**src/rtl/ctrl_pkg.sv**
```systemverilog
// Shared control-unit types: state width, next-state and condition encodings.
package ctrl_pkg;

  localparam int unsigned STATE_W = 6;
  localparam int unsigned CNT_W   = 8;

  typedef logic [STATE_W-1:0] state_t;

  typedef enum logic [1:0] {
    NS_ENC = 2'b00,
    NS_INC = 2'b01,
    NS_JMP = 2'b10,
    NS_CBR = 2'b11
  } ns_sel_e;

  typedef enum logic [1:0] {
    CS_MOC  = 2'b00,
    CS_COND = 2'b01,
    CS_ONE  = 2'b10,
    CS_ZERO = 2'b11
  } cond_sel_e;

  // Encoder output reserved for opcodes with no microcode
  localparam state_t UNIMPL_STATE = 6'd63;

endpackage

```
**src/rtl/next_state_mux.sv**
```systemverilog
// Candidate next-state selection: condition select/invert and source mux.
module next_state_mux
  import ctrl_pkg::*;
(
  input  logic [STATE_W-1:0] state,
  input  logic [STATE_W-1:0] enc_state,
  input  logic [1:0]         ns_sel,
  input  logic [1:0]         cond_sel,
  input  logic               inv,
  input  logic [STATE_W-1:0] target,
  input  logic               moc,
  input  logic               cond_true,
  output logic [STATE_W-1:0] nxt_c
);

  logic   cond_raw;
  logic   cond;
  state_t state_inc;

  // Select the branch condition and apply optional inversion
  always_comb begin
    cond_raw = 1'b0;
    case (cond_sel_e'(cond_sel))
      CS_MOC:  cond_raw = moc;
      CS_COND: cond_raw = cond_true;
      CS_ONE:  cond_raw = 1'b1;
      CS_ZERO: cond_raw = 1'b0;
      default: cond_raw = 1'b0;
    endcase
    cond = cond_raw ^ inv;
  end

  // Source mux; increment wraps modulo 64
  always_comb begin
    state_inc = state + STATE_W'(1);
    nxt_c     = state_inc;
    case (ns_sel_e'(ns_sel))
      NS_ENC:  nxt_c = enc_state;
      NS_INC:  nxt_c = state_inc;
      NS_JMP:  nxt_c = target;
      NS_CBR:  nxt_c = cond ? target : state_inc;
      default: nxt_c = state_inc;
    endcase
  end

endmodule

```
**src/rtl/micro_sequencer.sv**
```systemverilog
// Microprogram sequencer: control-state register with illegal-opcode and
// memory-wait timeout traps into a common fault state.
module micro_sequencer
  import ctrl_pkg::*;
#(
  parameter int unsigned RESET_STATE = 0,
  parameter int unsigned FAULT_STATE = 62,
  parameter int unsigned MOC_TIMEOUT = 15
) (
  input  logic               clk,
  input  logic               reset,
  input  logic [STATE_W-1:0] enc_state,
  input  logic [1:0]         ns_sel,
  input  logic [1:0]         cond_sel,
  input  logic               inv,
  input  logic [STATE_W-1:0] target,
  input  logic               moc,
  input  logic               cond_true,
  input  logic               hold,
  output logic [STATE_W-1:0] state,
  output logic               illegal,
  output logic               bus_fault
);

  localparam state_t           RST_S = STATE_W'(RESET_STATE);
  localparam state_t           FLT_S = STATE_W'(FAULT_STATE);
  localparam logic [CNT_W-1:0] TO_C  = CNT_W'(MOC_TIMEOUT);

  state_t           nxt_c;
  state_t           state_d;
  logic [CNT_W-1:0] cnt;
  logic [CNT_W-1:0] cnt_d;
  logic             illegal_d;
  logic             bus_fault_d;

  next_state_mux u_mux (
    .state     (state),
    .enc_state (enc_state),
    .ns_sel    (ns_sel),
    .cond_sel  (cond_sel),
    .inv       (inv),
    .target    (target),
    .moc       (moc),
    .cond_true (cond_true),
    .nxt_c     (nxt_c)
  );

  // Trap priority and self-loop counting; hold freezes everything
  always_comb begin
    state_d     = state;
    cnt_d       = cnt;
    illegal_d   = 1'b0;
    bus_fault_d = 1'b0;
    if (!hold) begin
      if ((ns_sel == NS_ENC) && (enc_state == UNIMPL_STATE)) begin
        state_d   = FLT_S;
        cnt_d     = '0;
        illegal_d = 1'b1;
      end else if (nxt_c == state) begin
        if (cnt == TO_C) begin
          state_d     = FLT_S;
          cnt_d       = '0;
          bus_fault_d = 1'b1;
        end else begin
          cnt_d = cnt + CNT_W'(1);
        end
      end else begin
        state_d = nxt_c;
        cnt_d   = '0;
      end
    end
  end

  // State, loop counter and trap pulses, synchronous active-low reset
  always_ff @(posedge clk) begin
    if (!reset) begin
      state     <= RST_S;
      cnt       <= '0;
      illegal   <= 1'b0;
      bus_fault <= 1'b0;
    end else begin
      state     <= state_d;
      cnt       <= cnt_d;
      illegal   <= illegal_d;
      bus_fault <= bus_fault_d;
    end
  end

endmodule

```
**config.mk**
```make
export PLATFORM = ihp-sg13g2
export DESIGN_NAME = micro_sequencer
export DESIGN_NICKNAME = d
export VERILOG_FILES = /design/src/rtl/ctrl_pkg.sv /design/src/rtl/next_state_mux.sv /design/src/rtl/micro_sequencer.sv
export SDC_FILE = /design/constraint.sdc
export NUM_CORES = 1
export LEC_CHECK = 0
export BUFFER_PORTS_ARGS = -buffer_cell sg13g2_buf_4
export CAP_MARGIN = 5
export CORE_UTILIZATION = 50
export DETAILED_ROUTE_END_ITERATION = 6
export PLACE_DENSITY = 0.77
export SYNTH_ARGS = -nofsm -noshare
export SYNTH_HDL_FRONTEND = slang
export SYNTH_SLANG_ARGS = --single-unit
```
**constraint.sdc**
```tcl
create_clock -name clk -period 1.5 [get_ports clk]
set_input_delay 0.15 -clock clk [delete_from_list [all_inputs] [get_ports clk]]
set_output_delay 0.15 -clock clk [all_outputs]
set_load 0.05 [all_outputs]
```
# Yosys cells after proc, flatten, opt, wreduce, memory -nomap -nowiden
# Cells that the tools add are included.
dict set report word_totals {
  ff_bits 16
}
dict set report op_classes {
  muxes 11
  n_bitwise 4
  eq_ne 10
  addsub 2
  n_reduce_logical 6
}
# op n
set op_table {}
lappend op_table {{two-way mux 6 bit} 4}
lappend op_table {{two-way mux 8 bit} 3}
lappend op_table {{one-hot mux 6 bit (4 select lines)} 1}
lappend op_table {{adder 8 x 1 -> 8 bit (second input constant)} 1}
lappend op_table {{== test 2 bit (second input constant)} 4}
lappend op_table {{== test 8 x 4 -> 1 bit (second input constant)} 1}
lappend op_table {{adder 6 x 1 -> 6 bit (second input constant)} 1}
lappend op_table {{== test 6 bit} 1}
lappend op_table {{== test 6 bit (second input constant)} 1}
lappend op_table {{== test 2 x 1 -> 1 bit (second input constant)} 2}
lappend op_table {{logical NOT 2 bit} 2}
lappend op_table {{one-hot mux 1 bit (4 select lines)} 1}
lappend op_table {{OR reduction 4 bit} 1}
lappend op_table {{inequality test 3 x 2 -> 1 bit (second input constant)} 1}
lappend op_table {{NOT 1 bit} 3}
lappend op_table {{two-way mux 1 bit} 2}
lappend op_table {{AND reduction 2 bit} 1}
lappend op_table {{OR reduction 2 bit} 1}
lappend op_table {{logical AND 1 bit} 1}
lappend op_table {{XOR 1 bit} 1}

# Logic depth before layout (Yosys ltp)
# Gate-level depths: netlist of the first run.
dict set report depth {
  depth_word 8
  depth_mapped 8
  ltp_nobuf 7
}

# Hierarchy
# From an unflattened synthesis of the first run, not the netlist that was laid out.
dict set report unflattened {
  cells_unflattened 159
  area_unflattened_um2 2200.9
}
# mod area_each_um2 instances cells_per_inst
set by_module_without_submodules {}
lappend by_module_without_submodules {micro_sequencer 1720.1 1 112}
lappend by_module_without_submodules {next_state_mux 480.8 1 47}

# Worst setup path before layout of the first run
# No wires, ideal clock.
dict set report synth_timing {
  kind {register to register}
  start {register state[0]}
  end {register state[1]}
  arrival_time_ps 1263
  slack_ps 99
  required_time_ps 1362
  stages_incl_launch_ff 9
  path_buffers 1
  path_cell_list {dfrbpq_1 -> buf_8 -> xnor2_1 -> a21oi_1 -> nor3_1 -> nand4_1 -> nor2_2 -> a21o_2 -> a221oi_1}
}
dict set report synth_via {
  elab_chain_cells 6
  word_cells_on_any_way 8
  cone_classes {1 x add/sub; 2 x eq/ne; 4 x mux; 1 x reduce/logical}
}
# item line
set synth_lines {}
lappend synth_lines {{from (decl)} micro_sequencer.sv:20} ;# output logic [STATE_W-1:0] state,
lappend synth_lines {{from (signal assigned)} micro_sequencer.sv:82} ;# state <= state_d;
lappend synth_lines {{adder 6 x 1 -> 6 bit} next_state_mux.sv:35} ;# state_inc = state + STATE_W'(1);
lappend synth_lines {{two-way mux 6 bit} next_state_mux.sv:41} ;# NS_CBR: nxt_c = cond ? target : state_inc;
lappend synth_lines {{one-hot mux 6 bit (4 select lines)} next_state_mux.sv:37} ;# case (ns_sel_e'(ns_sel))
lappend synth_lines {{== test 6 bit} micro_sequencer.sv:59} ;# end else if (nxt_c == state) begin
lappend synth_lines {{inequality test 3 x 2 -> 1 bit (no source line) or two-way mux 6 bit (tied branches)} --}
lappend synth_lines {{AND reduction 2 bit (no source line) or two-way mux 6 bit (tied branches)} --}
# Parallel ways exist; a longest one is shown, timed or not.
# A chain may end at the register's enable or synchronous reset.

# Final worst setup path of the first run
dict set report layout_timing {
  start {register state[0]}
  end {register cnt[3]}
}
dict set report layout_via {
  elab_chain_cells 6
}
# item line
set layout_lines {}
lappend layout_lines {{adder 6 x 1 -> 6 bit} next_state_mux.sv:35}
lappend layout_lines {{two-way mux 6 bit} next_state_mux.sv:41}
lappend layout_lines {{one-hot mux 6 bit (4 select lines)} next_state_mux.sv:37}
lappend layout_lines {{== test 6 bit *} micro_sequencer.sv:59}
lappend layout_lines {{two-way mux 8 bit *} micro_sequencer.sv:59}
lappend layout_lines {{two-way mux 8 bit *} micro_sequencer.sv:55} ;# if ((ns_sel == NS_ENC) && (enc_state == UNIMPL_STATE)) begin
lappend layout_lines {{to (signal assigned)} micro_sequencer.sv:83} ;# cnt <= cnt_d;
lappend layout_lines {{to (decl)} micro_sequencer.sv:31} ;# logic [CNT_W-1:0] cnt;
# Mark *: on every way between the ends. The rest lies on a longest branch, timed or not.

==> insert_results.sql, run 1 <==
INSERT INTO impl_metrics (metric_group, metric, value, unit) VALUES
('sta', 'final.setup.tns', '0', 'ns'),
('floorplanning', 'die_w', '105', 'um'),
('grt', 'grt_pass1_wl', '8.37', 'mm'),
('power', 'vdd.ir_drop.worst', '3030', 'uV'),
('synth', 'yosys.area_share.xor_xnor', '6.50', '%'),
('synth', 'syn-instance-count', '177', ''),
('critical_path', 'worst-endpoint-arrival', '1.39', 'ns'),
('critical_path', 'worstSetupEndpointType', 'flip-flop', ''),
('critical_path', 'timing.critical_path.cells', 'xnor2_1 -> a21oi_1 -> nor3_1 -> nand4_1 -> buf_1 -> nor3_2 -> a22oi_1 -> o21ai_1', ''),
('placement', 'place.detailed.hpwl', '4.27', 'mm'),
('detailed_routing', 'detail_route.drc_violations', '0', ''),
('cells_and_area', 'final_cell_mix', '34 x sg13g2_buf_4, 16 x sg13g2_inv_1, 16 x sg13g2_tiehi', ''),
('clock_network', 'htreeDepth', '2', ''),
('critical_path', 'critical-path-slowest-cell', 'sg13g2_dfrbpq_2', ''),
('placement', 'gp_congestion', '0.491', ''),
('synth', 'synth_comb_area_leader', 'simple AND/OR/NAND/NOR gates', ''),
('status', 'run_status', 'finished clean', ''),
('sta', 'timing_worst_slew_pin_value', '0.262', 'ns'),
('cells_and_area', 'final_nets', '257', ''),
('flow_run', 'maxCapViolations', '0', ''),
('synth', 'synth_unique_cells', '33', ''),
('floorplanning', 'core_rows', '18', ''),
('detailed_routing', 'dr_total_vias', '1409', ''),
('cells_and_area', 'antenna_diodes', '0', ''),
('sta', 'postLayoutSetupSlackWorst', '0.168', 'ns'),
('synth', 'postSynthRegisterBits', '16', ''),
('detailed_routing', 'dr.first_iter.drc_count', '110', ''),
('sta', 'drv_slew', '0', ''),
('sta', 'finalHoldViolations', '0', ''),
('detailed_routing', 'route.detailed.vias_per_inst', '6.05', ''),
('power', 'reported_leakage_power', '123', 'nW'),
('critical_path', 'critical_path_peak_fanout', '8', ''),
('sta', 'setup_violations', '0', ''),
('synth', 'post_synth_instance_area', '2460', 'sq um'),
('clock_network', 'tritoncts', 'built', ''),
('critical_path', 'critPathKind', 'flip-flop to flip-flop', ''),
('synth', 'synth-seq-area-share', '31.9', '%'),
('grt', 'grt_start_max_net_pins', '9', ''),
('clock_network', 'clock_latency', '0.18', 'ns'),
('sta', 'timing.max_slew.rel_slack', '89.6', '%'),
('placement', 'placed_cells', '227', ''),
('clock_network', 'cts_inserted_buffers', '5', ''),
('detailed_routing', 'detailedRoute.firstPassIterationCount', '4', ''),
('sta', 'setup_repair_after_global_routing_missed_its_margin', 'false', ''),
('sta', 'whs', '0.148', 'ns'),
('clock_network', 'cts_sinks', '16', ''),
('synth', 'synthesis.area_per_instance', '13.9', 'sq um'),
('detailed_routing', 'totalWireLength', '5.04', 'mm'),
('cells_and_area', 'drive_above_1_share', '18.9', '%'),
('floorplanning', 'ports_placed_on_the_boundary', '30', ''),
('sta', 'max_fanout_violation_count', '0', ''),
('critical_path', 'crit_path_max_incr_delay', '0.25', 'ns'),
('floorplanning', 'floorplan.core_area', '4740', 'sq um'),
('clock_network', 'ctsRootBufferMaster', 'sg13g2_buf_4', ''),
('grt', 'grt_pass1_vias', '1404', ''),
('grt', 'residual_overflow_from_global_routing', '0', ''),
('placement', 'pre_cts_ws', '0.0497', 'ns'),
('synth', 'synthesis.yosys.warnings', '1', ''),
('sta', 'maxClockFrequency', '751', 'MHz'),
('floorplanning', 'die_h', '105', 'um'),
('grt', 'gr-usage-all-layers', '6.96', '%'),
('critical_path', 'critical_path_required', '1.55', 'ns'),
('power', 'power_density_of_the_placed_cells', '352', 'nW/um^2'),
('floorplanning', 'initial_core_util', '51.9', '%'),
('cells_and_area', 'layout.cells.most_common', 'sg13g2_buf_4', ''),
('synth', 'synth_flop_cell', 'sg13g2_dfrbpq_1', ''),
('detailed_routing', 'final_antenna_net_count', '0', ''),
('grt', 'grt_antenna_before_repair', '0', ''),
('synth', 'post_synth_and_or_nand_nor_area_fraction', '28.6', '%'),
('critical_path', 'cp-start-kind', 'flip-flop', ''),
('clock_network', 'clk_slew_on_worst_s_h_paths', '0.04', 'ns');
[final timing paths]
path	startpoint	endpoint	slack (ns)	cells past startpoint
worst max-delay path	state[0]	cnt[3]	0.17	8
worst min-delay path	hold	illegal	0.15	2
worst max register to register	state[0]	cnt[3]	0.17	8
worst min register to register	cnt[1]	cnt[1]	0.33	2
[worst max-delay path: cells and delay by family, from the launching register on]
kind            cells  cell delay, ns
compound gates      3            0.27
xor+xnor            1            0.12
buf+inv             1            0.12
flops               1            0.25
simple gates        3            0.44
[where the power goes]
part / switching, W / internal, W / total (W)
sequential: 0.0000169 / 0.000596 / 0.000613
combinational: 0.000129 / 0.000100 / 0.000229
clock: 0.0000933 / 0.000122 / 0.000215
total: 0.000239 / 0.000818 / 0.00106
[kinds of logic (layout without fill, tap and decap cells)]
family,count (synthesis),count (layout)
buffers and inverters,22,63
AND/OR/NAND/NOR,77,77
flip-flops,16,16
multiplexers,3,3
AO/OA/AOI/OAI,47,47
other,1,16
XOR/XNOR,11,11
[cells in the mapped netlist, types with 2 or more instances]
master           number  area [sq um]
sg13g2_a21o_1         2          25.4
sg13g2_a21o_2         2          29.0
sg13g2_a21oi_1       12           109
sg13g2_a221oi_1       8           116
sg13g2_a22oi_1        7          75.9
sg13g2_and2_1         2          18.1
sg13g2_and4_1         2          29.0
sg13g2_buf_1          2          14.5
sg13g2_buf_16         2          90.7
sg13g2_buf_8          2          47.2
sg13g2_dfrbpq_1      16           784
sg13g2_inv_1         16          87.1
sg13g2_mux2_2         3          59.9
sg13g2_nand2_1       13          94.3
sg13g2_nand2b_1       6          54.4
sg13g2_nand3_1       10          90.7
sg13g2_nand4_1        7          76.2
sg13g2_nor2_1        15           109
sg13g2_nor2b_1        4          36.3
sg13g2_nor3_1         7          63.5
sg13g2_o21ai_1       15           136
sg13g2_or2_1          3          27.2
sg13g2_or3_1          2          25.4
sg13g2_xnor2_1       10           145
[per-layer routing]
metal	vias up	track usage (%)	wire [um]
Metal1	744	-	-
Metal3	49	9.51	1980
Metal4	0	0.402	267
Metal2	616	19.3	2800
Metal5	-	0	0
[area by class of cell]
type                    count  area [sq um]
multi-input cells         138          1430
tie cells                  16           116
fillers                   259          1730
clock buffers               5          72.6
inverters                  16          87.1
flip-flops and latches     16           786
repair buffers             42           515
[sequential cells by signal (all words and copies together) (netlist names)]
signal,cells
cnt,8
state,6
bus_fault,1
illegal,1
[timing repair]
item	in CTS	in global routing
gates resized for setup	0	1
setup endpoints to repair	0	13
setup buffers	0	1
[through the flow]
step | power, W | area [sq um] | utilization [%]
global placement | 0.000838 | 2920 | 61.7
floorplan | 0.000768 | 2570 | -
CTS | 0.00106 | 3000 | 63.3
finish | 0.00106 | 3000 | 63.4
global route | 0.00111 | 3000 | 63.4
detailed placement | 0.000844 | 2920 | 61.7
Power figures use the tool's default switching activity.
==> inputs of run 2 (changes only) <==
- CORE_ASPECT_RATIO: unset -> 1.75
- CORE_MARGIN: unset -> 30
- CORE_UTILIZATION: 50 -> 35
- PLACE_DENSITY: 0.77 -> 0.58
==> run 2 against run 1 <==
Against the previous run: die area up 91%; via count rose by 0.92%; first-iteration DRC count is 29% higher; worst hold slack improved by 0.017 ns; register-to-register slack got worse by 0.02 ns; clock skew increased by 0.00085 ns; final cell count rose by 3.0%; critical endpoint is now state[2]; largest power group unchanged.
==> insert_results.sql, run 2 (synthesis gave the netlist of run 1 again) <==
INSERT INTO impl_metrics (metric_group, metric, value, unit) VALUES
('status', 'run_status', 'finished clean', ''),
('detailed_routing', 'avgRoutedWirePerCell', '24.6', 'um'),
('critical_path', 'worst-endpoint-arrival', '1.38', 'ns'),
('critical_path', 'critical_path_peak_fanout', '5', ''),
('critical_path', 'critical-path-slowest-cell', 'sg13g2_dfrbpq_1', ''),
('power', 'power_density_of_the_placed_cells', '352', 'nW/um^2'),
('cells_and_area', 'layout.cells.most_common', 'sg13g2_buf_4', ''),
('floorplanning', 'die_w', '123', 'um'),
('sta', 'setup_violations', '0', ''),
('power', 'share_clk_of_total_power', '20.8', '%'),
('sta', 'final.setup.tns', '0', 'ns'),
('cells_and_area', 'multi_input_comb_area', '1430', 'sq um'),
('grt', 'residual_overflow_from_global_routing', '0', ''),
('detailed_routing', 'drt-metal2-wl', '3.51', 'mm'),
('min_path', 'worst_hold_path.endpoint', 'state[0]', ''),
('clock_network', 'ctsRootBufferMaster', 'sg13g2_buf_4', ''),
('detailed_routing', 'detail_route.drc_violations', '0', ''),
('critical_path', 'critical_path_required', '1.54', 'ns'),
('sta', 'max_fanout_violation_count', '0', ''),
('detailed_routing', 'route.detailed.vias_per_inst', '5.93', ''),
('min_path', 'hold_class', 'primary input to flip-flop', ''),
('placement', 'place.port_buffers', '29', ''),
('cells_and_area', 'drive_above_1_share', '20.0', '%'),
('grt', 'grt_start_max_net_pins', '9', ''),
('power', 'switching_share', '23.5', '%'),
('cells_and_area', 'area.growth.synth_to_final', '24.6', '%'),
('sta', 'timing_worst_slew_pin_value', '0.252', 'ns'),
('detailed_routing', 'totalWireLength', '5.89', 'mm'),
('floorplanning', 'tapCellCount', '0', ''),
('min_path', 'hold_path.startpoint', 'reset', ''),
('cells_and_area', 'final-seq-area', '786', 'sq um'),
('floorplanning', 'die_h', '171', 'um'),
('placement', 'place.detailed.hpwl', '5.03', 'mm'),
('min_path', 'worst_hold_path.num_cells', '3', ''),
('cells_and_area', 'final_nets', '264', ''),
('cells_and_area', 'final_cell_mix', '34 x sg13g2_buf_4, 16 x sg13g2_inv_1, 16 x sg13g2_tiehi, 16 x sg13g2_buf_1', ''),
('detailed_routing', 'dr_total_vias', '1422', ''),
('clock_network', 'cts_inserted_buffers', '5', ''),
('clock_network', 'htreeDepth', '2', ''),
('sta', 'post-route-period-util', '90.0', '%'),
('cells_and_area', 'largest_register_ffs', '8', ''),
('detailed_routing', 'routed-wl-metal3', '2.08', 'mm'),
('power', 'internal_power', '0.000823', 'W'),
('critical_path', 'crit_start', 'state[5]', ''),
('sta', 'drv_slew', '0', ''),
('detailed_routing', 'routed-wl-metal4', '301', 'um'),
('power', 'sequentialPowerShare', '56.5', '%'),
('critical_path', 'reg2reg_slack', '0.15', 'ns'),
('clock_network', 'cts_sinks', '16', ''),
('floorplanning', 'floorplan.die_area', '21100', 'sq um'),
('power', 'reported_leakage_power', '248', 'nW'),
('power', 'vdd.ir_drop.worst', '1930', 'uV'),
('critical_path', 'worst_r2r_endpoint', 'state[2]', ''),
('cells_and_area', 'post_layout_nonfiller_instances', '240', ''),
('detailed_routing', 'detailedRoute.firstPassIterationCount', '4', ''),
('cells_and_area', 'biggestRegsByFlops', 'cnt x8, state x6', ''),
('placement', 'gp_congestion', '0.501', ''),
('critical_path', 'r2r_cells', '8', ''),
('critical_path', 'crit_path_max_incr_delay', '0.27', 'ns'),
('detailed_routing', 'dr.first_iter.drc_count', '142', ''),
('floorplanning', 'floorplan.core_area', '6890', 'sq um'),
('sta', 'maxClockFrequency', '741', 'MHz'),
('grt', 'grt_pass1_vias', '1390', ''),
('sta', 'timing.max_slew.rel_slack', '90.0', '%'),
('cells_and_area', 'registers.top_by_ff_count', 'cnt', ''),
('cells_and_area', 'antenna_diodes', '0', ''),
('flow_run', 'maxCapViolations', '0', ''),
('sta', 'setup_repair_after_global_routing_missed_its_margin', 'false', ''),
('floorplanning', 'ports_placed_on_the_boundary', '30', ''),
('grt', 'grt_antenna_before_repair', '0', ''),
('critical_path', 'timing.critical_path.cells', 'xnor2_1 -> o21ai_1 -> nand4_1 -> nand4_1 -> buf_2 -> nor2_2 -> a21o_2 -> a221oi_1', ''),
('critical_path', 'timing.rr.start', 'state[5]', ''),
('clock_network', 'cts.path.max_buffers', '2', ''),
('clock_network', 'clock_latency', '0.19', 'ns'),
('clock_network', 'clk_slew_on_worst_s_h_paths', '0.04', 'ns'),
('power', 'combPwrFrac', '22.7', '%'),
('critical_path', 'cp-start-kind', 'flip-flop', ''),
('floorplanning', 'core_rows', '29', ''),
('grt', 'gr-usage-all-layers', '3.98', '%'),
('clock_network', 'tritoncts', 'built', ''),
('sta', 'final.setup_skew', '0.00433', 'ns'),
('critical_path', 'critPathKind', 'flip-flop to flip-flop', ''),
('floorplanning', 'initial_core_util', '35.7', '%'),
('critical_path', 'worstSetupEndpointType', 'flip-flop', ''),
('cells_and_area', 'fillers', '455', ''),
('sta', 'period_needed', '1.35', 'ns'),
('placement', 'placed_cells', '234', ''),
('sta', 'finalHoldViolations', '0', ''),
('detailed_routing', 'final_antenna_net_count', '0', ''),
('power', 'switching_component_of_the_power', '0.000254', 'W'),
('grt', 'grt_pass1_wl', '9.08', 'mm'),
('critical_path', 'cpMostUsedCell', 'sg13g2_nand4_1', '');
-- run 2: metal layers --
metal | global-route usage, % | vias up | share of wire (%)
Metal2 | 11.8 | 618 | 60
Metal4 | 0 | 0 | 5.1
Metal1 | - | 759 | -
Metal3 | 5.03 | 45 | 35
Metal5 | 0 | - | 0
-- run 2: worst max path at each step --
stage	to	depth (start not counted)
2_1_floorplan	state[1]	8
3_3_place_gp	cnt[3]	10
3_5_place_dp	cnt[3]	10
4_1_cts	state[2]	6
5_1_grt	state[2]	8
6_report	state[2]	8
-- run 2: worst max-delay path: cells and delay by family, from the launching register on --
kind	cells	cell delay (ns)
AOI/OAI and AO/OA	3	0.38
xor gates and xnor gates	1	0.11
buffers and inverters	1	0.10
DFF	1	0.27
and+or+nand+nor	3	0.33
-- run 2: layout make-up --
type / instances / area share (%)
Multi-Input combinational cell: 138 / 46.6
Tie cell: 16 / 3.79
Sequential cell: 16 / 25.7
Clock buffer: 5 / 2.37
Timing Repair Buffer: 49 / 18.7
Inverter: 16 / 2.84
-- run 2: repair_timing --
action | 4_1_cts | 5_1_grt
setup buffers | 0 | 1
hold buffers | 0 | 0
endpoints found under the setup margin | 0 | 3
resized for setup | 0 | 1
-- run 2: per-stage QoR --
step                      hold slack, ns  worst slack (ns)  cell area, sq um  power [W]  utilization (%)
after global routing               0.171            0.0120              3060    0.00113             44.4
after CTS                          0.161             0.132              3050    0.00108             44.3
final                              0.165             0.151              3060    0.00108             44.4
after global placement             0.325            0.0311              2980   0.000857             43.2
after detailed placement           0.322            0.0386              2980   0.000856             43.2
after floorplan                    0.253            0.0988              2570   0.000768                -
-- run 2: power groups by stage --
stage	Sequential [W]	Clock [W]	Combinational [W]
2_1_floorplan	0.000635	0	0.000133
3_3_place_gp	0.000615	0	0.000242
3_5_place_dp	0.000615	0	0.000241
4_1_cts	0.000609	0.000232	0.000242
5_1_grt	0.000611	0.000252	0.000267
6_report	0.000609	0.000224	0.000244
==> inputs of run 3 (changes only) <==
- ABC_AREA: unset -> 1
- CORE_ASPECT_RATIO: 1.75 -> unset
- GPL_ROUTABILITY_DRIVEN: unset -> 0
- PLACE_DENSITY: 0.58 -> 0.59
==> run 3 against run 2 <==
Against the previous run: the flow now finishes with violations (setup timing); clock power increased by 11%; synthesized cell count fell by 1.7%; setup slack worse by 0.18 ns; global-route usage is 0.34 points lower; clock skew fell by 0.0023 ns; critical path type unchanged; largest power group unchanged.
==> insert_results.sql, run 3 <==
INSERT INTO impl_metrics (metric_group, metric, value, unit) VALUES
('sta', 'drv_slew', '0', ''),
('detailed_routing', 'dr_total_vias', '1279', ''),
('sta', 'timing_worst_slew_pin_value', '0.280', 'ns'),
('critical_path', 'path_buf_inv', '2', ''),
('sta', 'postLayoutSetupSlackWorst', '-0.0307', 'ns'),
('synth', 'yosysTopAreaCellShare', '36.0', '%'),
('power', 'power_density_of_the_placed_cells', '359', 'nW/um^2'),
('detailed_routing', 'final_antenna_net_count', '0', ''),
('critical_path', 'critical_path_required', '1.57', 'ns'),
('cells_and_area', 'fillers', '378', ''),
('synth', 'synth_flop_cell', 'sg13g2_dfrbpq_1', ''),
('sta', 'post-route-period-util', '102', '%'),
('floorplanning', 'die_w', '139', 'um'),
('grt', 'residual_overflow_from_global_routing', '0', ''),
('sta', 'timing.max_slew.rel_slack', '88.8', '%'),
('sta', 'final.setup_skew', '0.00203', 'ns'),
('sta', 'max_fanout_violation_count', '0', ''),
('placement', 'place.detailed.hpwl', '4.04', 'mm'),
('floorplanning', 'floorplan.die_area', '19300', 'sq um'),
('critical_path', 'cpMostUsedCell', 'sg13g2_nand2_2', ''),
('sta', 'setup_repair_after_global_routing_missed_its_margin', 'true', ''),
('sta', 'whs', '0.127', 'ns'),
('critical_path', 'critical_path_peak_fanout', '6', ''),
('synth', 'synth_most_common_cell', 'sg13g2_nand2_1', ''),
('synth', 'post_synth_and_or_nand_nor_area_fraction', '47.0', '%'),
('clock_network', 'cts_sinks', '16', ''),
('grt', 'grt_pass1_wl', '8.01', 'mm'),
('synth', 'yosys.area_share.xor_xnor', '5.33', '%'),
('cells_and_area', 'drive_above_1_share', '31.1', '%'),
('synth', 'post_synth_instance_area', '2180', 'sq um'),
('power', 'share_clk_of_total_power', '22.2', '%'),
('critical_path', 'critical-path-slowest-cell', 'sg13g2_dfrbpq_2', ''),
('synth', 'synth-seq-area-share', '36.0', '%'),
('detailed_routing', 'detailedRoute.firstPassIterationCount', '4', ''),
('grt', 'grt_antenna_before_repair', '0', ''),
('power', 'reported_leakage_power', '186', 'nW'),
('cells_and_area', 'layout.cells.most_common', 'sg13g2_buf_4', ''),
('flow_run', 'maxCapViolations', '0', ''),
('synth', 'synth.top_cells.by_count', '42 x sg13g2_nand2_1, 18 x sg13g2_inv_1, 18 x sg13g2_nand3_1', ''),
('floorplanning', 'core_rows', '20', ''),
('cells_and_area', 'area.growth.synth_to_final', '43.4', '%'),
('floorplanning', 'floorplan.core_area', '5910', 'sq um'),
('critical_path', 'worst-endpoint-arrival', '1.60', 'ns'),
('synth', 'synth.area.top_cells', 'sg13g2_dfrbpq_1 36%, sg13g2_nand2_1 14%, sg13g2_nand3_1 7.5%', ''),
('power', 'combPwrFrac', '23.7', '%'),
('clock_network', 'ctsRootBufferMaster', 'sg13g2_buf_4', ''),
('grt', 'gr-usage-all-layers', '3.64', '%'),
('synth', 'synth-compound-area-share', '6.16', '%'),
('power', 'switching_component_of_the_power', '0.000255', 'W'),
('cells_and_area', 'final_cell_mix', '36 x sg13g2_buf_4, 33 x sg13g2_nand2_1, 30 x sg13g2_buf_1', ''),
('floorplanning', 'tapCellCount', '0', ''),
('critical_path', 'worstSetupEndpointType', 'flip-flop', ''),
('critical_path', 'critPathKind', 'flip-flop to flip-flop', ''),
('cells_and_area', 'multi_input_comb_area', '1340', 'sq um'),
('detailed_routing', 'avgRoutedWirePerCell', '18.8', 'um'),
('detailed_routing', 'routed-wl-metal4', '145', 'um'),
('floorplanning', 'ports_placed_on_the_boundary', '30', ''),
('clock_network', 'cts_inserted_buffers', '5', ''),
('synth', 'synth_largest_area_cell', 'sg13g2_dfrbpq_1', ''),
('floorplanning', 'die_h', '139', 'um'),
('critical_path', 'cp-start-kind', 'flip-flop', ''),
('power', 'switching_share', '22.7', '%'),
('power', 'internal_power', '0.000866', 'W'),
('detailed_routing', 'drt-metal2-wl', '2.75', 'mm'),
('grt', 'grt_pass1_vias', '1315', ''),
('floorplanning', 'initial_core_util', '36.8', '%'),
('clock_network', 'clock_latency', '0.19', 'ns'),
('sta', 'finalHoldViolations', '0', ''),
('detailed_routing', 'totalWireLength', '4.82', 'mm'),
('cells_and_area', 'biggestRegsByFlops', 'cnt x8, state x6', ''),
('synth', 'syn-instance-count', '174', ''),
('synth', 'synth_unique_cells', '24', ''),
('sta', 'setup_violations', '6', ''),
('detailed_routing', 'routed-wl-metal3', '1.92', 'mm'),
('sta', 'maxClockFrequency', '653', 'MHz'),
('detailed_routing', 'dr.first_iter.drc_count', '82', ''),
('synth', 'postSynthRegisterBits', '16', ''),
('cells_and_area', 'final-seq-area', '789', 'sq um'),
('synth', 'synthMuxAreaShare', '0', '%'),
('cells_and_area', 'antenna_diodes', '0', ''),
('cells_and_area', 'largest_register_ffs', '8', ''),
('synth', 'synthesis.area_per_instance', '12.5', 'sq um'),
('clock_network', 'htreeDepth', '2', ''),
('power', 'sequentialPowerShare', '54.1', '%'),
('clock_network', 'cts.path.max_buffers', '2', ''),
('clock_network', 'clk_slew_on_worst_s_h_paths', '0.04', 'ns'),
('placement', 'place.port_buffers', '29', ''),
('detailed_routing', 'route.detailed.vias_per_inst', '4.98', ''),
('status', 'run_status', 'finished, violations left', ''),
('sta', 'final.setup.tns', '-0.140', 'ns'),
('status', 'failing_checks', 'setup timing', ''),
('critical_path', 'crit_path_max_incr_delay', '0.19', 'ns'),
('synth', 'synth_comb_area_leader', 'simple AND/OR/NAND/NOR gates', ''),
('critical_path', 'critPathTopFamily', 'simple AND/OR/NAND/NOR gates', ''),
('clock_network', 'tritoncts', 'built', ''),
('sta', 'period_needed', '1.53', 'ns'),
('grt', 'grt_start_max_net_pins', '9', ''),
('min_path', 'hold_class', 'primary input to flip-flop', ''),
('detailed_routing', 'detail_route.drc_violations', '0', ''),
('synth', 'synthesis.yosys.warnings', '1', ''),
('cells_and_area', 'final_nets', '278', ''),
('critical_path', 'timing.critical_path.cells', 'nand3_1 -> buf_4 -> nor2_2 -> nand2_2 -> xnor2_1 -> o21ai_1 -> nor2b_2 -> xnor2_1 -> nor2_2 -> nand3_1 -> nand2_2 -> buf_1 -> nand2_2 -> nor2_1 -> nor2_1', ''),
('power', 'vdd.ir_drop.worst', '4370', 'uV'),
('cells_and_area', 'registers.top_by_ff_count', 'cnt', '');
==> run 3: changes by cell type after synthesis, moves of 4 or more <==
cell and delta:
sg13g2_nand2b_1 -6, sg13g2_nand4_1 -6, sg13g2_a22oi_1 -6, sg13g2_nor2b_1 +7, sg13g2_nand3_1 +8, sg13g2_nor2_2 +4, sg13g2_nand2_2 +9, sg13g2_nor2_1 -4
sg13g2_o21ai_1 -12, sg13g2_a221oi_1 -8, sg13g2_nand3b_1 +4, sg13g2_nand2_1 +29
==> run 3: cells by family (layout without fill, tap and decap cells) <==
| group | Yosys count | after routing |
|---|---|---|
| and+or+nand+nor | 115 | 115 |
| buffers and inverters | 20 | 88 |
| DFF | 16 | 16 |
| AOI/OAI and AO/OA | 14 | 14 |
| xor gates and xnor gates | 8 | 8 |
| other | 1 | 16 |
==> run 3: repair_timing <==
action	CTS	global route
resized for setup	2	19
hold buffers	0	0
setup endpoints to repair	14	15
pin swaps	2	10
gates cloned	0	0
setup buffers	3	5
==> run 3: final timing paths <==
path                                from       end  slack, ns  cells after the start
worst max register to register  state[0]  state[0]      -0.03                     15
worst max-delay path            state[0]  state[0]      -0.03                     15
worst min-delay path                hold   illegal       0.13                      2
worst min register to register    cnt[0]    cnt[0]       0.31                      2
==> run 3: power by group through the flow <==
stage,sequential [W],combinational [W],clock [W]
floorplan,0.000637,0.000116,0
global placement,0.000612,0.000241,0
detailed placement,0.000612,0.000243,0
CTS,0.000606,0.000249,0.000260
global route,0.000607,0.000295,0.000278
finish,0.000606,0.000266,0.000249
==> run 3: per-stage QoR <==
stage	power, W	worst slack, ns	instance area (sq um)	instances	util, %
finish	0.00112	-0.0307	3120	257	52.8
global route	0.00118	-0.164	3120	257	52.8
floorplan	0.000753	-0.0147	2300	189	-
global placement	0.000853	-0.119	2900	241	49.0
detailed placement	0.000856	-0.143	2900	241	49.0
CTS	0.00111	-0.0225	3020	252	51.0
==> run 3: layout make-up <==
| type | instances | share of cell area, % |
|---|---|---|
| multi-input combinational | 137 | 43.0 |
| clock buffer | 8 | 3.02 |
| inverter | 19 | 3.43 |
| tie | 16 | 3.72 |
| timing repair buffer | 61 | 21.5 |
| sequential | 16 | 25.3 |
==> run 3: routing by layer <==
| metal | GRT usage (%) | vias to the layer above | share of wire, % |
|---|---|---|---|
| Metal1 | - | 718 | - |
| Metal2 | 9.71 | 532 | 57 |
| Metal3 | 5.33 | 29 | 40 |
| Metal4 | 0 | 0 | 3.0 |
| Metal5 | 0 | - | 0 |
